The PDK used here is ASAP7 with modified .lib files: the timing, capacitance and power values were changed, while the .lef, .gds and wire RC files are unchanged. All results below are for the modified .lib, and differ from what the original PDK gives.

**config.mk**
```make
export PLATFORM = asap7
export DESIGN_NAME = projectile_evolver_flat
export DESIGN_NICKNAME = d
export VERILOG_FILES = /design/src/rtl/evolver_pkg.sv /design/src/rtl/projectile_evolver_if.sv /design/src/rtl/projectile_evolver_tick_counter.sv /design/src/rtl/projectile_evolver.sv /design/src/flat_wrapper.sv
export SDC_FILE = /design/constraint.sdc
export NUM_CORES = 1
export LEC_CHECK = 0
export BUFFER_PORTS_ARGS = -buffer_cell BUFx2_ASAP7_75t_R
export CAP_MARGIN = 0
export CORE_MARGIN = 1
export CORE_UTILIZATION = 57
export CORNER = TC
export CTS_CLUSTER_DIAMETER = 15
export DETAILED_ROUTE_END_ITERATION = 7
export GPL_ROUTABILITY_DRIVEN = 0
export GPL_TIMING_DRIVEN = 1
export PLACE_DENSITY_LB_ADDON = 0.12
export SETUP_SLACK_MARGIN = 15.0
export SLEW_MARGIN = 20
export SYNTH_ARGS = -nofsm -noshare
export SYNTH_HDL_FRONTEND = slang
export SYNTH_SLANG_ARGS = --single-unit
export TC_NLDM_LIB_FILES = /design/modified/asap7sc7p5t_AO_RVT_TT_nldm_211120.lib /design/modified/asap7sc7p5t_INVBUF_RVT_TT_nldm_220122.lib /design/modified/asap7sc7p5t_OA_RVT_TT_nldm_211120.lib /design/modified/asap7sc7p5t_SIMPLE_RVT_TT_nldm_211120.lib /design/modified/asap7sc7p5t_SEQ_RVT_TT_nldm_220123.lib
```
**constraint.sdc**
```tcl
# times in ps, capacitances in fF
create_clock -name clk -period 330 [get_ports clk]
set_input_delay 66 -clock clk [delete_from_list [all_inputs] [get_ports clk]]
set_output_delay 66 -clock clk [all_outputs]
set_load 5 [all_outputs]
```
**src/rtl/evolver_pkg.sv**
```systemverilog
// Shared types and defaults for the projectile evolver: state encoding,
// level width and parameter defaults.
package evolver_pkg;

    localparam int LEVEL_W = 2;

    localparam int DEF_MAX_LEVEL      = 3;
    localparam int DEF_FIRE_THRESHOLD = 2;
    localparam int DEF_COOLDOWN_TICKS = 4;

    typedef enum logic [2:0] {
        ST_IDLE   = 3'd0,
        ST_CHARGE = 3'd1,
        ST_FULL   = 3'd2,
        ST_LAUNCH = 3'd3,
        ST_COOL   = 3'd4
    } state_t;

    function automatic int cnt_width(input int ticks);
        return $clog2(ticks + 1);
    endfunction

endpackage

```
**src/rtl/projectile_evolver_if.sv**
```systemverilog
// Shot handshake bundle: evolver offers a shot, downstream accepts it.
interface projectile_evolver_if;

    logic                              shot_valid;
    logic                              shot_ready;
    logic [evolver_pkg::LEVEL_W-1:0]   shot_level;
    logic                              shot_fire;

    modport master (output shot_valid, output shot_level, output shot_fire,
                    input  shot_ready);
    modport slave  (input  shot_valid, input  shot_level, input  shot_fire,
                    output shot_ready);

endinterface

```
**src/rtl/projectile_evolver_tick_counter.sv**
```systemverilog
// Cooldown tick counter: synchronous clear, enable, terminal-count compare.
module tick_counter #(
    parameter int TICKS = 4,
    parameter int W     = $clog2(TICKS + 1)
) (
    input  logic clk,
    input  logic clr_n,
    input  logic clr,
    input  logic en,
    output logic last
);

    logic [W-1:0] count;

    always_ff @(posedge clk or negedge clr_n) begin
        if (!clr_n)
            count <= '0;
        else if (clr)
            count <= '0;
        else if (en)
            count <= count + 1'b1;
    end

    // High when the next enabled tick brings the count up to TICKS.
    assign last = (count == W'(TICKS - 1));

endmodule

```
**src/rtl/projectile_evolver.sv**
```systemverilog
// Charge-shot controller: builds charge level on evolve ticks, offers the
// shot over a valid/ready handshake, then cools down for a number of ticks.
//
//  state  | meaning
//  IDLE   | waiting for the fire button, level held at 0
//  CHARGE | button held, each tick raises the level
//  FULL   | level saturated at MAX_LEVEL, ticks ignored
//  LAUNCH | shot offered downstream until accepted
//  COOL   | counting cooldown ticks, button ignored
module projectile_evolver
    import evolver_pkg::*;
#(
    parameter int MAX_LEVEL      = DEF_MAX_LEVEL,
    parameter int FIRE_THRESHOLD = DEF_FIRE_THRESHOLD,
    parameter int COOLDOWN_TICKS = DEF_COOLDOWN_TICKS
) (
    input  logic               clk,
    input  logic               clr_n,
    input  logic               charge,
    input  logic               evolve_tick,
    output logic               counter_clr,
    output logic [LEVEL_W-1:0] level,
    output logic               is_fire,
    output logic               busy,
    projectile_evolver_if.master shot
);

    localparam logic [LEVEL_W-1:0] MAX_L  = LEVEL_W'(MAX_LEVEL);
    localparam logic [LEVEL_W-1:0] FIRE_L = LEVEL_W'(FIRE_THRESHOLD);

    state_t               state, state_d;
    logic [LEVEL_W-1:0]   level_q, level_d;
    logic [LEVEL_W-1:0]   shot_level_q, shot_level_d;
    logic                 shot_fire_q, shot_fire_d;
    logic [LEVEL_W-1:0]   level_inc;
    logic                 cool_last;

    tick_counter #(
        .TICKS (COOLDOWN_TICKS),
        .W     (cnt_width(COOLDOWN_TICKS))
    ) u_cool_cnt (
        .clk   (clk),
        .clr_n (clr_n),
        .clr   (state != ST_COOL),
        .en    (evolve_tick),
        .last  (cool_last)
    );

    always_ff @(posedge clk or negedge clr_n) begin
        if (!clr_n) begin
            state        <= ST_IDLE;
            level_q      <= '0;
            shot_level_q <= '0;
            shot_fire_q  <= 1'b0;
        end else begin
            state        <= state_d;
            level_q      <= level_d;
            shot_level_q <= shot_level_d;
            shot_fire_q  <= shot_fire_d;
        end
    end

    assign level_inc = level_q + 1'b1;

    always_comb begin
        state_d      = state;
        level_d      = level_q;
        shot_level_d = shot_level_q;
        shot_fire_d  = shot_fire_q;
        case (state)
            ST_IDLE: begin
                level_d = '0;
                if (charge)
                    state_d = ST_CHARGE;
            end
            ST_CHARGE: begin
                // Release wins over a coincident tick: shot uses pre-tick level.
                if (!charge) begin
                    if (level_q != '0) begin
                        state_d      = ST_LAUNCH;
                        shot_level_d = level_q;
                        shot_fire_d  = (level_q >= FIRE_L);
                    end else begin
                        state_d = ST_IDLE;
                    end
                end else if (evolve_tick) begin
                    level_d = level_inc;
                    if (level_inc == MAX_L)
                        state_d = ST_FULL;
                end
            end
            ST_FULL: begin
                if (!charge) begin
                    state_d      = ST_LAUNCH;
                    shot_level_d = level_q;
                    shot_fire_d  = (level_q >= FIRE_L);
                end
            end
            ST_LAUNCH: begin
                if (shot.shot_ready) begin
                    state_d = ST_COOL;
                    level_d = '0;
                end
            end
            ST_COOL: begin
                if (evolve_tick && cool_last)
                    state_d = ST_IDLE;
            end
            default: begin
                state_d = ST_IDLE;
                level_d = '0;
            end
        endcase
    end

    assign level           = level_q;
    assign is_fire         = (level_q >= FIRE_L);
    assign busy            = (state != ST_IDLE);
    assign counter_clr     = (state == ST_IDLE) || (state == ST_LAUNCH);
    assign shot.shot_valid = (state == ST_LAUNCH);
    assign shot.shot_level = shot_level_q;
    assign shot.shot_fire  = shot_fire_q;

endmodule

```
**src/flat_wrapper.sv**
```systemverilog
// flat-port wrapper written by rule: the top's interface ports become plain ports
module projectile_evolver_flat import evolver_pkg::*;
#(
    parameter int MAX_LEVEL      = DEF_MAX_LEVEL,
    parameter int FIRE_THRESHOLD = DEF_FIRE_THRESHOLD,
    parameter int COOLDOWN_TICKS = DEF_COOLDOWN_TICKS
)
  (clk, clr_n, charge, evolve_tick, counter_clr, level, is_fire, busy, shot_shot_valid, shot_shot_level, shot_shot_fire, shot_shot_ready);
  projectile_evolver_if shot_i ();
  input  logic clk;
  input  logic clr_n;
  input  logic charge;
  input  logic evolve_tick;
  output logic counter_clr;
  output logic [LEVEL_W-1:0] level;
  output logic is_fire;
  output logic busy;
  output wire logic [$bits(shot_i.shot_valid)-1:0] shot_shot_valid;
  output wire logic [$bits(shot_i.shot_level)-1:0] shot_shot_level;
  output wire logic [$bits(shot_i.shot_fire)-1:0] shot_shot_fire;
  input wire logic [$bits(shot_i.shot_ready)-1:0] shot_shot_ready;
  assign shot_shot_valid = shot_i.shot_valid;
  assign shot_shot_level = shot_i.shot_level;
  assign shot_shot_fire = shot_i.shot_fire;
  assign shot_i.shot_ready = shot_shot_ready;
  projectile_evolver #(.MAX_LEVEL(MAX_LEVEL), .FIRE_THRESHOLD(FIRE_THRESHOLD), .COOLDOWN_TICKS(COOLDOWN_TICKS)) u_core (.clk(clk), .clr_n(clr_n), .charge(charge), .evolve_tick(evolve_tick), .counter_clr(counter_clr), .level(level), .is_fire(is_fire), .busy(busy), .shot(shot_i));
endmodule
```
**asap7_excerpts/config.mk**
```make
# Excerpt of asap7/config.mk
# The design's config.mk overrides what is set with ?=.
export DONT_USE_CELLS          = *x1p*_ASAP7* *xp*_ASAP7*
export DONT_USE_CELLS          += SDF* ICG*
export PLACE_DENSITY ?= 0.60
export MIN_ROUTING_LAYER       ?= M2
export MIN_CLK_ROUTING_LAYER   ?= M4
export MAX_ROUTING_LAYER       ?= M7
```
**asap7_excerpts/tech.lef**
```lef
# Excerpt of asap7/lef/asap7_tech_1x_201209.lef
LAYER M2
  TYPE ROUTING ;
  DIRECTION HORIZONTAL ;
  WIDTH 0.018 ;
  PITCH 0.045 0.036 ;
END M2
LAYER M3
  TYPE ROUTING ;
  DIRECTION VERTICAL ;
  PITCH 0.036 ;
  WIDTH 0.018 ;
END M3
LAYER M4
  TYPE ROUTING ;
  DIRECTION HORIZONTAL ;
  PITCH 0.048 ;
  WIDTH 0.024 ;
END M4
LAYER M5
  TYPE ROUTING ;
  DIRECTION VERTICAL ;
  PITCH 0.048 ;
  WIDTH 0.024 ;
END M5
LAYER M6
  TYPE ROUTING ;
  DIRECTION HORIZONTAL ;
  PITCH 0.064 ;
  WIDTH 0.032 ;
END M6
LAYER M7
  TYPE ROUTING ;
  DIRECTION VERTICAL ;
  PITCH 0.064 ;
  WIDTH 0.032 ;
  TYPE ROUTING ;
  DIRECTION VERTICAL ;
END M7
# Excerpt of asap7/lef/asap7sc7p5t_28_R_1x_220121a.lef
SITE asap7sc7p5t
  CLASS CORE ;
  SIZE 0.054 BY 0.270 ;
END asap7sc7p5t
```
**asap7_excerpts/setRC.tcl**
```tcl
# Excerpt of asap7/setRC.tcl
# kohm/um and fF/um, for estimates until the routed wires are extracted.
set_layer_rc -layer M2 -resistance 4.62311E-02 -capacitance 1.84542E-01
set_layer_rc -layer M3 -resistance 3.63251E-02 -capacitance 1.53955E-01
set_layer_rc -layer M4 -resistance 2.03083E-02 -capacitance 1.89434E-01
set_layer_rc -layer M5 -resistance 1.93005E-02 -capacitance 1.71593E-01
set_layer_rc -layer M6 -resistance 1.18619E-02 -capacitance 1.76146E-01
set_layer_rc -layer M7 -resistance 1.25311E-02 -capacitance 1.47030E-01
set_wire_rc -signal -resistance 3.23151E-02 -capacitance 1.73323E-01
set_wire_rc -clock -resistance 5.13971E-02 -capacitance 1.44549E-01
```
**asap7_excerpts/modified/cells.lib**
```liberty
/* modified .lib: these are not the original PDK's values */
/* An excerpt, not the whole library; the values are the modified ones that the flow read. It holds,
   for a selection of cell families, the type with the most instances after synthesis (run 1). Some
   cells of the worst setup path after synthesis (run 1) are included. Some of that path's arcs have
   their delay table, with only the index points near the path's slews and loads. Of an arc's
   conditions, only those that set its delay on the path are kept. The other tables are samples, cut
   to their first index points. All files have the units and conditions of the first. Everything
   else is left out. */
/* /design/modified/asap7sc7p5t_AO_RVT_TT_nldm_211120.lib (modified) */
library (asap7sc7p5t_AO_RVT_TT_nldm_211120) {
  delay_model : table_lookup;
  capacitive_load_unit (1,ff);
  leakage_power_unit : "1pW";
  time_unit : "1ps";
  voltage_unit : "1V";
  input_threshold_pct_fall : 50;
  input_threshold_pct_rise : 50;
  nom_voltage : 0.7;
  output_threshold_pct_fall : 50;
  output_threshold_pct_rise : 50;
  slew_lower_threshold_pct_fall : 10;
  slew_lower_threshold_pct_rise : 10;
  slew_upper_threshold_pct_fall : 90;
  slew_upper_threshold_pct_rise : 90;
  lu_table_template (delay_template_7x7_x1) {
    variable_1 : input_net_transition;
    variable_2 : total_output_net_capacitance;
  }
  cell (AO21x1_ASAP7_75t_R) {
    area : 0.08748;
    leakage_power () {
      value : 121.333;
    }
    pin (Y) {
      direction : output;
      function : "(A1 * A2) + (B)";
      max_capacitance : 46.08;
      timing () {
        related_pin : "B";
        timing_sense : positive_unate;
        timing_type : combinational;
        when : "(!A1 * A2)";
        cell_rise (delay_template_7x7_x1) {
          index_1 ("20, 40");
          index_2 ("2.88, 5.76");
          values ( \
            "24.1536, 34.2509", \
            "27.9015, 38.038" \
          );
        }
      }
    }
    pin (A1) {
      direction : input;
      capacitance : 0.533784;
      rise_capacitance : 0.533784;
      fall_capacitance : 0.52558;
    }
    pin (A2) {
      direction : input;
      capacitance : 0.547219;
      rise_capacitance : 0.547219;
      fall_capacitance : 0.546826;
    }
    pin (B) {
      direction : input;
      capacitance : 0.547908;
      rise_capacitance : 0.54193;
      fall_capacitance : 0.547908;
    }
  }
}
/* /design/modified/asap7sc7p5t_INVBUF_RVT_TT_nldm_220122.lib (modified) */
library (asap7sc7p5t_INVBUF_RVT_TT_nldm_211120) {
  lu_table_template (delay_template_7x7_x1) {
    variable_1 : input_net_transition;
    variable_2 : total_output_net_capacitance;
  }
  cell (BUFx2_ASAP7_75t_R) {
    area : 0.0729;
    leakage_power () {
      value : 129.605;
    }
    pin (Y) {
      direction : output;
      function : "A";
      max_capacitance : 92.16;
      timing () {
        related_pin : "A";
        timing_sense : positive_unate;
        timing_type : combinational;
        cell_rise (delay_template_7x7_x1) {
          index_1 ("5, 10");
          index_2 ("2.88, 5.76, 11.52");
          values ( \
            "15.371, 19.9061, 28.5884", \
            "16.6675, 21.2857, 29.9163" \
          );
        }
      }
    }
    pin (A) {
      direction : input;
      capacitance : 0.667849;
      rise_capacitance : 0.667849;
      fall_capacitance : 0.667787;
    }
  }
  cell (INVx1_ASAP7_75t_R) {
    area : 0.04374;
    leakage_power () {
      value : 39.9039;
    }
    pin (Y) {
      direction : output;
      function : "!A";
      max_capacitance : 46.08;
      timing () {
        related_pin : "A";
        timing_sense : negative_unate;
        timing_type : combinational;
        cell_rise (delay_template_7x7_x1) {
          index_1 ("20, 40, 80");
          index_2 ("0.72, 1.44");
          values ( \
            "10.0861, 13.2837", \
            "13.6502, 18.0078", \
            "18.3429, 24.4673" \
          );
        }
      }
    }
    pin (A) {
      direction : input;
      capacitance : 0.737714;
      rise_capacitance : 0.737714;
      fall_capacitance : 0.73738;
    }
  }
}
/* /design/modified/asap7sc7p5t_OA_RVT_TT_nldm_211120.lib (modified) */
library (asap7sc7p5t_OA_RVT_TT_nldm_211120) {
  lu_table_template (delay_template_7x7_x1) {
    variable_1 : input_net_transition;
    variable_2 : total_output_net_capacitance;
  }
  cell (OAI21x1_ASAP7_75t_R) {
    area : 0.11664;
    leakage_power () {
      value : 172.305;
    }
    pin (Y) {
      direction : output;
      function : "(!A1 * !A2) + (!B)";
      max_capacitance : 46.08;
      timing () {
        related_pin : "A1";
        timing_sense : negative_unate;
        timing_type : combinational;
        cell_rise (delay_template_7x7_x1) {
          index_1 ("5, 10, 20");
          index_2 ("0.72, 1.44");
          values ( \
            "6.09564, 7.77703", \
            "6.99067, 8.68893", \
            "8.84717, 10.6336" \
          );
        }
      }
    }
    pin (A1) {
      direction : input;
      capacitance : 1.07903;
      rise_capacitance : 1.07903;
      fall_capacitance : 1.06414;
    }
    pin (A2) {
      direction : input;
      capacitance : 0.923922;
      rise_capacitance : 0.923922;
      fall_capacitance : 0.923849;
    }
    pin (B) {
      direction : input;
      capacitance : 1.21317;
      rise_capacitance : 1.21109;
      fall_capacitance : 1.21317;
    }
  }
}
/* /design/modified/asap7sc7p5t_SIMPLE_RVT_TT_nldm_211120.lib (modified) */
library (asap7sc7p5t_SIMPLE_RVT_TT_nldm_211120) {
  lu_table_template (delay_template_7x7_x1) {
    variable_1 : input_net_transition;
    variable_2 : total_output_net_capacitance;
  }
  power_lut_template (power_template_7x7_x1) {
    variable_1 : input_transition_time;
    variable_2 : total_output_net_capacitance;
  }
  cell (AND3x1_ASAP7_75t_R) {
    area : 0.08748;
    leakage_power () {
      value : 106.806;
    }
    pin (Y) {
      direction : output;
      function : "(A * B * C)";
      max_capacitance : 46.08;
      timing () {
        related_pin : "A";
        timing_sense : positive_unate;
        timing_type : combinational;
        cell_rise (delay_template_7x7_x1) {
          index_1 ("10, 20");
          index_2 ("0.72, 1.44");
          values ( \
            "12.9914, 15.1361", \
            "14.5965, 16.6794" \
          );
        }
      }
      internal_power () {
        related_pin : "C";
        rise_power (power_template_7x7_x1) {
          index_1 ("5, 10");
          index_2 ("0.72, 1.44, 2.88");
          values ( \
            "0.0942268, 0.0983371, 0.102755", \
            "0.0911282, 0.0950502, 0.0994945" \
          );
        }
      }
    }
    pin (A) {
      direction : input;
      capacitance : 0.542575;
      rise_capacitance : 0.541974;
      fall_capacitance : 0.542575;
    }
    pin (B) {
      direction : input;
      capacitance : 0.508774;
      rise_capacitance : 0.508774;
      fall_capacitance : 0.497813;
    }
    pin (C) {
      direction : input;
      capacitance : 0.508107;
      rise_capacitance : 0.508107;
      fall_capacitance : 0.496135;
    }
  }
  cell (NAND2x1_ASAP7_75t_R) {
    area : 0.08748;
    leakage_power () {
      value : 91.2355;
    }
    pin (Y) {
      direction : output;
      function : "(!A) + (!B)";
      max_capacitance : 46.08;
      timing () {
        related_pin : "A";
        timing_sense : negative_unate;
        timing_type : combinational;
        cell_rise (delay_template_7x7_x1) {
          index_1 ("5, 10, 20");
          index_2 ("0.72, 1.44, 2.88");
          values ( \
            "10.896, 14.0084, 20.0789", \
            "12.6971, 15.9117, 21.962", \
            "16.5382, 19.6922, 25.8175" \
          );
        }
      }
      internal_power () {
        related_pin : "B";
        rise_power (power_template_7x7_x1) {
          index_1 ("5, 10, 20");
          index_2 ("0.72, 1.44");
          values ( \
            "0.285026, 0.296364", \
            "0.273812, 0.282696", \
            "0.26272, 0.269479" \
          );
        }
      }
    }
    pin (A) {
      direction : input;
      capacitance : 0.930772;
      rise_capacitance : 0.930772;
      fall_capacitance : 0.896733;
    }
    pin (B) {
      direction : input;
      capacitance : 0.930911;
      rise_capacitance : 0.929512;
      fall_capacitance : 0.930911;
    }
  }
  cell (NOR2x1_ASAP7_75t_R) {
    area : 0.08748;
    leakage_power () {
      value : 59.0852;
    }
    pin (Y) {
      direction : output;
      function : "(!A * !B)";
      max_capacitance : 46.08;
      timing () {
        related_pin : "A";
        timing_sense : negative_unate;
        timing_type : combinational;
        cell_rise (delay_template_7x7_x1) {
          index_1 ("5, 10");
          index_2 ("0.72, 1.44, 2.88");
          values ( \
            "6.93212, 9.02769, 13.156", \
            "8.05518, 10.1673, 14.3171" \
          );
        }
      }
    }
    pin (A) {
      direction : input;
      capacitance : 1.29175;
      rise_capacitance : 1.24323;
      fall_capacitance : 1.29175;
    }
    pin (B) {
      direction : input;
      capacitance : 1.31216;
      rise_capacitance : 1.31216;
      fall_capacitance : 1.30898;
    }
  }
  cell (OR3x1_ASAP7_75t_R) {
    area : 0.08748;
    leakage_power () {
      value : 67.1748;
    }
    pin (Y) {
      direction : output;
      function : "(A) + (B) + (C)";
      max_capacitance : 46.08;
      timing () {
        related_pin : "A";
        timing_sense : positive_unate;
        timing_type : combinational;
        cell_rise (delay_template_7x7_x1) {
          index_1 ("5, 10");
          index_2 ("0.72, 1.44");
          values ( \
            "11.8412, 14.5648", \
            "13.3326, 16.0511" \
          );
        }
      }
    }
    pin (A) {
      direction : input;
      capacitance : 0.680235;
      rise_capacitance : 0.680235;
      fall_capacitance : 0.677824;
    }
    pin (B) {
      direction : input;
      capacitance : 0.636021;
      rise_capacitance : 0.623004;
      fall_capacitance : 0.636021;
    }
    pin (C) {
      direction : input;
      capacitance : 0.63635;
      rise_capacitance : 0.622119;
      fall_capacitance : 0.63635;
    }
  }
  cell (TIEHIx1_ASAP7_75t_R) {
    area : 0.04374;
    leakage_power () {
      value : 0.596246;
    }
    pin (H) {
      direction : output;
      function : "1";
    }
  }
  cell (XNOR2x2_ASAP7_75t_R) {
    area : 0.16038;
    leakage_power () {
      value : 179.768;
    }
    pin (Y) {
      direction : output;
      function : "(A * B) + (!A * !B)";
      max_capacitance : 92.16;
      timing () {
        related_pin : "A";
        timing_sense : positive_unate;
        timing_type : combinational;
        when : "B";
        cell_rise (delay_template_7x7_x1) {
          index_1 ("5, 10, 20");
          index_2 ("1.44, 2.88, 5.76");
          values ( \
            "22.3441, 26.115, 32.5908", \
            "23.5222, 27.2926, 33.7697", \
            "25.8161, 29.574, 36.027" \
          );
        }
      }
    }
    pin (A) {
      direction : input;
      capacitance : 1.00183;
      rise_capacitance : 0.997445;
      fall_capacitance : 1.00183;
    }
    pin (B) {
      direction : input;
      capacitance : 0.968558;
      rise_capacitance : 0.968558;
      fall_capacitance : 0.860843;
    }
  }
}
/* /design/modified/asap7sc7p5t_SEQ_RVT_TT_nldm_220123.lib (modified) */
library (asap7sc7p5t_SEQ_RVT_TT_nldm_220123) {
  lu_table_template (delay_template_7x7) {
    variable_1 : input_net_transition;
    variable_2 : total_output_net_capacitance;
  }
  power_lut_template (passive_power_template_7x1) {
    variable_1 : input_transition_time;
  }
  cell (DFFASRHQNx1_ASAP7_75t_R) {
    area : 0.37908;
    leakage_power () {
      value : 245.272;
    }
    pin (QN) {
      direction : output;
      function : "IQN";
      max_capacitance : 46.08;
      timing () {
        related_pin : "CLK";
        timing_sense : non_unate;
        timing_type : rising_edge;
        cell_fall (delay_template_7x7) {
          index_1 ("5, 10");
          index_2 ("2.88, 5.76");
          values ( \
            "51.7564, 62.0969", \
            "53.088, 63.4284" \
          );
        }
      }
    }
    pin (CLK) {
      direction : input;
      capacitance : 0.527705;
      rise_capacitance : 0.527705;
      fall_capacitance : 0.525649;
      internal_power () {
        when : "(!D * !RESETN * !SETN * !QN)";
        rise_power (passive_power_template_7x1) {
          index_1 ("5, 10");
          values ( \
            "0.242983, 0.240338" \
          );
        }
      }
    }
    pin (D) {
      direction : input;
      capacitance : 0.640314;
      rise_capacitance : 0.640314;
      fall_capacitance : 0.636981;
    }
    pin (RESETN) {
      direction : input;
      capacitance : 0.843361;
      rise_capacitance : 0.843361;
      fall_capacitance : 0.840549;
    }
    pin (SETN) {
      direction : input;
      capacitance : 1.23057;
      rise_capacitance : 1.22805;
      fall_capacitance : 1.23057;
    }
    ff (IQN,IQNN) {
      clear : "!SETN";
      clocked_on : "CLK";
      next_state : "!D";
      preset : "!RESETN";
    }
  }
}
```
(results with the modified .lib)
* Word-level counts from Yosys, hierarchy flattened
Index checks and enable logic that the tools add are counted.
Word-level totals: output and inout port bits 9, register bits after elaboration 11, bits of input ports 5, logic and storage cells 60
Operators by class: reductions and logical operators 11, multiplexer cells 23, magnitude comparators 1, add/sub/neg operators 2, equal/unequal tests 17, bitwise operators 1
Operator list (count):
- 3-bit two-way mux | 9
- 3-bit one-hot mux with 5 select lines | 1
- 2-bit two-way mux | 7
- 2-bit inequality test, second input constant | 5
- 3-bit by 2-bit equality test with 1-bit output, second input constant | 3
- 4-bit AND reduction | 2
- 2-bit by 1-bit inequality test with 1-bit output, second input constant | 3
- 3-bit inequality test, second input constant | 2
- 2-bit one-hot mux with 3 select lines | 1
- 6-bit AND reduction | 1
- 2-bit nonzero test | 3
- 2-bit one-hot mux with 2 select lines | 1
- 3-bit by 1-bit adder with 3-bit output, second input constant | 1
- 3-bit by 1-bit equality test with 1-bit output, second input constant | 1
- 3-bit equality test, second input constant | 1
- 3-bit logical NOT | 1
- 1-bit two-way mux | 3
- 3-bit by 2-bit inequality test with 1-bit output, second input constant | 1
- 3-bit nonzero test | 1
- 2-bit by 1-bit adder with 2-bit output, second input constant | 1
- 2-bit equality test, second input constant | 1
- 2-bit greater-or-equal comparator, second input constant | 1
- 1-bit one-hot mux with 2 select lines | 1
- 2-bit OR reduction | 1
- other kinds (3) | 3

* Depth between registers and ports, before layout
Gate-level depths: netlist (run 1).
word-level depth 6, gate-level depth with buffers 6, gate-level depth less buffers 5

* By module
Synthesis (run 1) repeated with hierarchy kept, for this count alone.
Unflattened totals: cells, all modules 85, area, all modules 10.425 sq um
Modules (own cells, without submodules):
- projectile_evolver | area an instance 8.092 sq um, cells an instance 69, instances 1
- tick_counter | area an instance 2.333 sq um, cells an instance 16, instances 1

* Worst setup path before layout (run 1)
No wires, ideal clock.
kind register -> output, start point register u_core.state[1], end point output counter_clr, setup slack 125.7 ps, path buffers 1, data required time 264.0 ps, cell stages (with the launch flop) 5, data arrival time 138.3 ps, path through DFFASRHQNx1 INVx1 AND3x1 BUFx2 AO21x1
Between the ends: longest elaborated chain between the ends 2, elaborated cells between the ends (all ways) 3
RTL lines:
- from (decl) | line projectile_evolver.sv:31 | state_t state, state_d;
- from (signal assigned) | line projectile_evolver.sv:56 | state <= state_d;
- 3-bit by 2-bit equality test with 1-bit output
- named net shot_shot_valid | line flat_wrapper.sv:18 | output wire logic [$bits(shot_i.shot_valid)-1:0] shot_shot_valid;
- 1-bit logical OR | line projectile_evolver.sv:119 | assign counter_clr = (state == ST_IDLE) || (state == ST_LAUNCH);
- to (decl) | line flat_wrapper.sv:14 | output logic counter_clr;
The timed path passes the listed nets, and every way through them passes these cells.

* Final worst setup path (run 1)
start point register u_core.state[0], end point output counter_clr
Between the ends: longest elaborated chain between the ends 2, elaborated cells between the ends (all ways) 3
RTL lines (line):
- 3-bit by 2-bit equality test with 1-bit output or 3-bit logical NOT (tied branches) | projectile_evolver.sv:119
- 1-bit logical OR * | projectile_evolver.sv:119
Mark *: on every way between the ends. The rest lies on a longest branch, timed or not.

* Cells and area after synthesis (run 1), for the excerpt's cell types
Cells by type:
- DFFASRHQNx1 | count 10, area 3.791 sq um
- INVx1 | count 10, area 0.437 sq um
- NAND2x1 | count 7, area 0.612 sq um
- AND3x1 | count 6, area 0.525 sq um
- AO21x1 | count 6, area 0.525 sq um
- OAI21x1 | count 4, area 0.467 sq um
- OR3x1 | count 3, area 0.262 sq um
- BUFx2 | count 3, area 0.219 sq um
- XNOR2x2 | count 2, area 0.321 sq um
- NOR2x1 | count 1, area 0.087 sq um
- TIEHIx1 | count 1, area 0.044 sq um
- types not in the excerpt (8) | count 18, area 1.968 sq um
- all cells | count 71, area 9.258 sq um

* Slew, load and delay along the worst setup path after synthesis (run 1)
No wires, ideal clock.
Start of the path: kind register -> output, clock arrival at the launching flip-flop 0.0 ps
Arcs:
- DFFASRHQNx1 | pins CLK to QN, edge in and out rise to fall, input transition 0.0 ps, fanout 7, load capacitance 4.67 fF, cell delay 56.8 ps
- INVx1 | pins A to Y, edge in and out fall to rise, input transition 38.1 ps, fanout 2, load capacitance 0.92 fF, cell delay 14.5 ps
- AND3x1 | pins A to Y, edge in and out rise to rise, input transition 16.3 ps, fanout 1, load capacitance 0.67 fF, cell delay 13.8 ps
- BUFx2 | pins A to Y, edge in and out rise to rise, input transition 7.2 ps, fanout 3, load capacitance 6.08 fF, cell delay 21.0 ps
- AO21x1 | pins B to Y, edge in and out rise to rise, input transition 22.7 ps, fanout 1, load capacitance 5.00 fF, cell delay 32.1 ps
End of the path: data arrival time 138.3 ps, data required time 264.0 ps, setup slack 125.7 ps

(results with the modified .lib)
==> results of run 1 <==
==> worst max-delay path, cell delays in order (launching register included) <==
cell         delay [ps]
DFFASRHQNx1          76
INVx4                17
AND3x1               18
AO21x1               14
BUFx2                20
==> cells by family (layout without fill, tap and decap cells) <==
logic type,after synthesis,after routing,synth area share
flops,10,10,0.409
other cells,1,10,0.00472
xor+xnor,3,3,0.0520
compound gates,20,20,0.228
buf+inv,15,28,0.0961
simple gates,22,22,0.209
==> state kept, by name (all words and copies together) (netlist names) <==
name / cells
u_core.state: 3
u_core.u_cool_cnt.count: 3
u_core.level: 2
u_core.shot.shot_level: 2
==> Yosys cell counts, drive strengths merged <==
cell / count / share of area
OA211: 3 / 0.038
OA21: 3 / 0.033
NAND2: 7 / 0.066
TIEHI: 1 / 0.0047
DFFASRHQN: 10 / 0.41
OAI21: 4 / 0.050
INV: 11 / 0.057
XOR2: 1 / 0.017
AOI21: 4 / 0.050
BUF: 4 / 0.039
NOR2: 1 / 0.0094
AO21: 6 / 0.057
AND2: 4 / 0.038
OR3: 4 / 0.039
XNOR2: 2 / 0.035
AND3: 6 / 0.057
==> report_power, final <==
group | total [mW] | switching (mW) | internal (mW) | leakage (nW)
Clock | 0.0332 | 0.0143 | 0.0189 | 0.421
Combinational | 0.166 | 0.0878 | 0.0783 | 5.77
Sequential | 0.0617 | 0.0210 | 0.0407 | 1.29
Total | 0.261 | 0.123 | 0.138 | 7.48
==> through the flow <==
| stage | instances | cell area (sq um) | setup WS (ps) | hold slack [ps] |
|---|---|---|---|---|
| 2_1_floorplan | 80 | 9.65 | 126 | 45.7 |
| 3_3_place_gp | 117 | 11.1 | 124 | 46.7 |
| 3_5_place_dp | 117 | 11.1 | 122 | 47.4 |
| 4_1_cts | 121 | 11.4 | 86.5 | 34.8 |
| 5_1_grt | 121 | 11.4 | 82.7 | 33.6 |
| 6_report | 121 | 11.4 | 86.4 | 34.4 |
==> placed cells by master (no fill, tap or decap), types with 2 or more instances in the layout <==
master / instances
NAND2x1: 7
AND3x1: 6
TIEHIx1: 10
AOI21x1: 4
AND2x2: 4
BUFx2: 16
OA211x2: 3
AO21x1: 6
INVx1: 10
XNOR2x2: 2
DFFASRHQNx1: 10
OAI21x1: 4
OR3x1: 3
OA21x2: 3
==> worst paths after layout <==
path                                            startpoint                    endpoint  slack [ps]  depth (start not counted)
worst max register to register             u_core.state[0]             u_core.level[1]         128                          5
worst min register to register  u_core.u_cool_cnt.count[1]  u_core.u_cool_cnt.count[1]          47                          2
worst max-delay path                       u_core.state[0]                 counter_clr          86                          4
max in group asynchronous                            clr_n  u_core.u_cool_cnt.count[2]         284                          1
min in group clk                u_core.u_cool_cnt.count[1]  u_core.u_cool_cnt.count[1]          47                          2
worst min-delay path                                 clr_n             u_core.state[2]          34                          1
==> layout make-up <==
type	count	area, sq um
clock buffers	4	0.394
multi-input cells	45	4.53
flip-flops and latches	10	3.79
inverters	11	0.525
tie cells	10	0.437
fillers	86	3.66
well taps	28	0.816
repair buffers	13	0.948
==> layer usage <==
metal	part of all wire	global-route usage
M7	0	0
M6	0	0
M5	0.044	0.0233
M4	0.12	0.0203
M3	0.49	0.113
M2	0.33	0.124
==> flow_metrics.tcl, run 1 <==
set metrics [dict create \
    status "completed" \
    grt_pass1_wl_um 265 \
    slew_viol_final 0 \
    initial_utilization 0.613 \
    io_buffers 13 \
    grt_max_degree 11 \
    p_total_mw 0.261 \
    ant_nets 0 \
    finalNetCount 99 \
    maxCapViolCount 0 \
    overflow 0 \
    clk_path_buf_depth 2 \
    syn-mean-instance-area_sq_um 0.130 \
    drive_above_1_share 0.344 \
    m4_length_um 19 \
    ys_seq_area_frac 0.409 \
    wl_m3_um 78 \
    syn_to_final_growth_pct 23.6 \
    cts-buffers-inserted 3 \
    rows 14 \
    critPathCaptureType "primary output" \
    cts_setup_buffers 0 \
    drtIter0Drc 1 \
    critPathKind "reg -> out" \
    synth_cell_types 19 \
    die_h_um 6.03 \
    worstMarginPinSlew_ps 76.3 \
    skew_ps 2.02 \
    root_buffer "BUFx2" \
    place_hpwl_um 121 \
    ys_seq_elements 10 \
    powerDensity_nw_per_um2 22800 \
    fp.dieW_um 6.03 \
    cts_tree "done" \
    synth_cells 71 \
    hold_viol_final 0 \
    setup_tns_ps 0 \
    cp.arrival_ps 178 \
    period_share 0.738 \
    setup_viol 0 \
    routedWlPerCell_um 1.31 \
    fin_crit_ps 244 \
    leakage_nw 7.48 \
    io_pins 14 \
    dr_total_vias 674 \
    grt_pass1_vias 618 \
    cp_max_fo 9 \
    syn_area_sq_um 9.26 \
    irDropWorstVdd_mv 5.77 \
    num_antenna_cells 0 \
    htreeDepth 1 \
    die_area_sq_um 36.4 \
    clk_pin_slew_worst_paths_ps 17 \
    hp-class "in -> async" \
    routed_wl_um 158 \
    rsz0062_at_grt "no" \
    clock.fmax_mhz 4110 \
    via_per_inst 5.57 \
    required_ps 264 \
    finish.utilization 0.758 \
    first_pass_iters 2 \
    wirelength_m2_um 52 \
    coreArea_sq_um 15.1 \
    max_slew_margin 0.762 \
    clk_latency_ps 31 \
    cts_sinks 10 \
    grt.total_usage 0.0575 \
    cts_resized 0 \
    cp-start-kind "register" \
    route.detailed.drc 0 \
    synth_warnings 1 \
    ctsHoldBuffers 0 \
]
(Power assumes the default switching activity.)
==> run 2, diff against run 1 <==
Settings changed: ABC_AREA set to 1, CORE_UTILIZATION 57 to 50.
Clock period 330 ps to 200 ps, I/O delays scaled along.
(results with the modified .lib)
==> flow_metrics.tcl, run 2 <==
set metrics [dict create \
    status "completed" \
    synth_cells 91 \
    mostFrequentLayoutCells "20 x OAI21x1, 15 x INVx1, 15 x BUFx2" \
    via_per_inst 5.26 \
    critPathCaptureType "primary output" \
    worstMarginPinSlew_ps 42.1 \
    syn_area_sq_um 10.9 \
    coreArea_sq_um 21.3 \
    r2r_slack_ps 42 \
    cp_max_fo 3 \
    cts_sinks 10 \
    irDropWorstVdd_mv 9.67 \
    setup_tns_ps 0 \
    dr_total_vias 820 \
    synth_area_leaders "DFFASRHQNx1 35%, OAI21x1 21%, AND3x1 8.0%" \
    path_delay_family "flip-flops" \
    postSynth.asyncResetShare 1.00 \
    rows 17 \
    finalNetCount 128 \
    ctsHoldBuffers 0 \
    hold_viol_final 0 \
    path_buf_inv 3 \
    root_buffer "BUFx2" \
    grt_pass1_vias 833 \
    p_total_mw 0.532 \
    hp-class "in -> async" \
    cts-buffers-inserted 3 \
    period_share 0.951 \
    required_ps 160 \
    overflow 0 \
    powerDensity_nw_per_um2 37200 \
    grt_max_degree 11 \
    dpl_cell_area_sq_um 13.2 \
    drive_above_1_share 0.418 \
    grt_pass1_wl_um 332 \
    fillers 120 \
    syn-mean-instance-area_sq_um 0.120 \
    design_area_sq_um 14.3 \
    finish.utilization 0.671 \
    io_pins 14 \
    rr_worst_depth 7 \
    routed_wl_um 183 \
    clock.fmax_mhz 5260 \
    wl_m3_um 94 \
    cp-start-kind "register" \
    route.detailed.drc 0 \
    rsz0062_at_grt "yes" \
    htreeDepth 1 \
    clk_latency_ps 31 \
    ys_seq_area_frac 0.347 \
    num_antenna_cells 0 \
    skew_ps 2.54 \
    ys_seq_elements 10 \
    ant_nets 0 \
    drtIter0Drc 5 \
    synth_cell_types 23 \
    synth_top_area_share 0.347 \
    hold_slack_ps 7.29 \
    first_pass_iters 3 \
    maxCapViolCount 0 \
    worstReg2RegEnd "u_core.level[1]" \
    place_hpwl_um 153 \
    leakage_nw 11.0 \
    clk_pin_slew_worst_paths_ps 18 \
    slew_viol_final 0 \
    critPathKind "reg -> out" \
    io_buffers 13 \
    cp.arrival_ps 150 \
    fp.dieW_um 6.67 \
    m4_length_um 12 \
    critPathSlowestCell "DFFASRHQNx1" \
    synth_warnings 1 \
    yosysMostFrequentCell "OAI21x1" \
    die_h_um 6.67 \
    cts_tree "done" \
    cpPeakStageDelay_ps 58 \
    clk_path_buf_depth 2 \
    layout_commonest_cell "OAI21x1" \
    yosys-top-cells-count "20 x OAI21x1, 17 x INVx1, 10 x AND3x1, 10 x DFFASRHQNx1" \
    reg.largest.list "u_core.state (3), u_core.u_cool_cnt.count (3)" \
    grt.total_usage 0.0587 \
    initial_utilization 0.512 \
    crit_start "u_core.state[1]" \
    setup_viol 0 \
    synth_flop_cell "DFFASRHQNx1" \
    worstPathCellList "INVx3 -> AND3x4 -> INVx4 -> NAND2x2 -> BUFx3" \
    rr_startpoint "u_core.state[1]" \
    fin_crit_ps 190 \
    max_slew_margin 0.869 \
    die_area_sq_um 44.5 \
    routedWlPerCell_um 1.17 \
    wirelength_m2_um 68 \
    syn_to_final_growth_pct 31.0 \
    synth_area_leader_cell "DFFASRHQNx1" \
]
-- run 2: cell types whose count changed after synthesis, sizes merged, moves of 4 or more --
cell and change:
AND3 +6, AO21 -4, OAI21 +16, OR3 -4
AOI21 -4, INV +13
-- run 2: cell type report --
class / count / area, sq um / share of cell area
Tap cell: 34 / 0.991 / 0.0693
Sequential cell: 10 / 3.79 / 0.265
Inverter: 24 / 1.27 / 0.0887
Timing Repair Buffer: 21 / 1.66 / 0.116
Multi-Input combinational cell: 53 / 5.76 / 0.403
Tie cell: 10 / 0.437 / 0.0306
Clock buffer: 4 / 0.394 / 0.0275
-- run 2: what timing repair did --
item,CTS,global route
gates resized for setup,7,0
setup endpoints to repair,3,2
hold endpoints to repair,0,0
setup buffers,4,2
-- run 2: worst reg2reg max path, delay by kind of cell (launching register included) --
family | cells | stage delay [ps]
compound gates | 2 | 12
buf+inv | 3 | 42
flops | 1 | 58
simple gates | 2 | 34
-- run 2: power by group --
part / leakage [nW] / internal, mW / total [mW] / switching (mW)
clock: 0.421 / 0.0312 / 0.0549 / 0.0237
combinational: 9.25 / 0.175 / 0.389 / 0.214
sequential: 1.30 / 0.0683 / 0.0879 / 0.0196
total: 11.0 / 0.274 / 0.532 / 0.257
-- run 2: worst max path at each step --
stage | end | cells after the start
6_report | counter_clr | 5
4_1_cts | counter_clr | 5
5_1_grt | counter_clr | 5
3_3_place_gp | counter_clr | 5
2_1_floorplan | counter_clr | 4
3_5_place_dp | counter_clr | 5
-- run 2: routing by layer --
layer | vias to the layer above | part of all wire | GRT usage
M2 | 439 | 0.37 | 0.121
M6 | 0 | 0 | 0
M3 | 31 | 0.51 | 0.118
M5 | 0 | 0.049 | 0.0259
M4 | 13 | 0.066 | 0.0233
M1 | 337 | - | -
M7 | - | 0 | 0
-- run 2: cells by family (layout without fill, tap and decap cells) --
group,after synthesis,count (layout),share of synthesized area
other,1,10,0.00401
AOI/OAI and AO/OA,26,26,0.270
and+or+nand+nor,27,27,0.242
DFF,10,10,0.347
buffers and inverters,27,49,0.138
-- run 2: stage by stage --
stage	instances	worst slack, ps
after floorplan	100	16.0
after global placement	146	24.9
after detailed placement	146	20.5
after CTS	154	9.30
after global routing	156	4.97
final	156	9.78
==> run 3, diff against run 2 <==
Settings changed: RECOVER_POWER set to 100.
(results with the modified .lib)
==> flow_metrics.tcl, run 3 (synthesized netlist as in run 2, its figures left out) <==
set metrics [dict create \
    status "completed" \
    dpl_cell_area_sq_um 13.2 \
    skew_ps 2.53 \
    required_ps 160 \
    die_h_um 6.67 \
    p_switching_mw 0.254 \
    fin_crit_ps 192 \
    pre_cts_slack_ps 20.5 \
    cp-start-kind "register" \
    cts-buffers-inserted 3 \
    period_share 0.958 \
    drive_above_1_share 0.369 \
    clk_pin_slew_worst_paths_ps 18 \
    layout_commonest_cell "OAI21x1" \
    powerDensity_nw_per_um2 37000 \
    maxCapViolCount 0 \
    coreArea_sq_um 21.3 \
    cp_max_fo 3 \
    m4_usage 0.0233 \
    rsz0062_at_grt "yes" \
    num_antenna_cells 0 \
    fillers 126 \
    place_hpwl_um 153 \
    io_pins 14 \
    die_area_sq_um 44.5 \
    grt_use_m3 0.118 \
    cts_tree "done" \
    hold_viol_final 0 \
    reg.largest.list "u_core.state (3), u_core.u_cool_cnt.count (3)" \
    clk_latency_ps 31 \
    switching_share 0.485 \
    use_m2 0.121 \
    clock.fmax_mhz 5220 \
    irDropWorstVdd_mv 9.57 \
    pwr-share-clk 0.105 \
    grt_pass1_vias 833 \
    first_pass_iters 3 \
    rows 17 \
    hp-class "in -> async" \
    grt_pass1_wl_um 332 \
    htreeDepth 1 \
    ant_nets 0 \
    routed_wl_um 183 \
    grt_max_degree 11 \
    via_per_inst 5.24 \
    max_slew_margin 0.856 \
    drtIter0Drc 5 \
    route.detailed.drc 0 \
    critPathSlowestCell "DFFASRHQNx1" \
    worstPathCellList "AND3x1 -> INVx1 -> NAND2x2 -> BUFx3" \
    layout_setup_ws_ps 8.43 \
    design_area_sq_um 14.2 \
    io_buffers 13 \
    initial_utilization 0.512 \
    power_frac_comb 0.731 \
    dr_total_vias 818 \
    critPathCaptureType "primary output" \
    p_int_mw 0.270 \
    syn_to_final_growth_pct 29.9 \
    grt_busiest_layer "M2" \
    cpPeakStageDelay_ps 56 \
    p_seq_frac 0.165 \
    routedWlPerCell_um 1.17 \
    cts_sinks 10 \
    fp.dieW_um 6.67 \
    mostFrequentLayoutCells "20 x OAI21x1, 19 x INVx1, 17 x BUFx2" \
    p_total_mw 0.525 \
    leakage_nw 10.7 \
    cp.arrival_ps 152 \
    overflow 0 \
    setup_viol 0 \
    critPathKind "reg -> out" \
    worstMarginPinSlew_ps 46.1 \
    slew_viol_final 0 \
    root_buffer "BUFx2" \
    clk_path_buf_depth 2 \
    finalNetCount 128 \
    setup_tns_ps 0 \
    grt.total_usage 0.0587 \
]
run 3: cell types whose count changed in the layout (fill, tap and decap cells not counted), moves of 2 or more:
cell	delta
INVx2	-4
BUFx3	-2
INVx1	+4
BUFx2	+2
run 3: through the flow:
stage,cells,utilization,hold WS (ps)
global placement,146,0.619,44.1
detailed placement,146,0.619,43.8
CTS,154,0.663,8.32
global route,156,0.666,7.27
floorplan,100,-,23.7
finish,156,0.666,7.32
run 3: cell type report:
type	instances	area [sq um]	share of cell area
clock buffers	4	0.394	0.0277
inverters	24	1.21	0.0853
multi-input cells	53	5.73	0.404
flip-flops and latches	10	3.79	0.267
well taps	34	0.991	0.0699
tie cells	10	0.437	0.0308
repair buffers	21	1.63	0.115
run 3: routing by layer:
| layer | vias up | share of wire | routed length [um] |
|---|---|---|---|
| M1 | 337 | - | - |
| M2 | 435 | 0.37 | 68 |
| M3 | 33 | 0.51 | 93 |
| M4 | 13 | 0.066 | 12 |
| M5 | 0 | 0.049 | 9 |
| M6 | 0 | 0 | 0 |
| M7 | - | 0 | 0 |
run 3: path summary, 6_finish.rpt:
| check | from | endpoint | slack [ps] | cells past startpoint |
|---|---|---|---|---|
| worst min-delay path | clr_n | u_core.level[0] | 7 | 1 |
| min in group clk | charge | u_core.state[1] | 35 | 4 |
| worst max register to register | u_core.state[2] | u_core.level[1] | 30 | 7 |
| max in group asynchronous | clr_n | u_core.state[0] | 179 | 1 |
| worst max-delay path | u_core.state[1] | counter_clr | 8 | 4 |
| worst min register to register | u_core.shot.shot_level[0] | u_core.shot.shot_level[0] | 47 | 3 |
run 3: power by group through the flow:
stage / Combinational (mW) / Sequential [mW] / Clock (mW)
floorplan: 0.303 / 0.0947 / 0
global placement: 0.354 / 0.0934 / 0
detailed placement: 0.355 / 0.0942 / 0
CTS: 0.383 / 0.0901 / 0.0552
global route: 0.399 / 0.0877 / 0.0574
finish: 0.383 / 0.0863 / 0.0549
run 3: what timing repair did:
| item | CTS | global route |
|---|---|---|
| endpoints found under the setup margin | 3 | 2 |
| resized for setup | 7 | 0 |
| pin swaps | 0 | 0 |
| setup buffers | 4 | 2 |
| hold buffers | 0 | 0 |
run 3: worst max-delay path, delay by kind of cell, from the launching register on:
family / cells / cell delay (ps)
DFF: 1 / 56
and+or+nand+nor: 2 / 33
buffers and inverters: 2 / 30
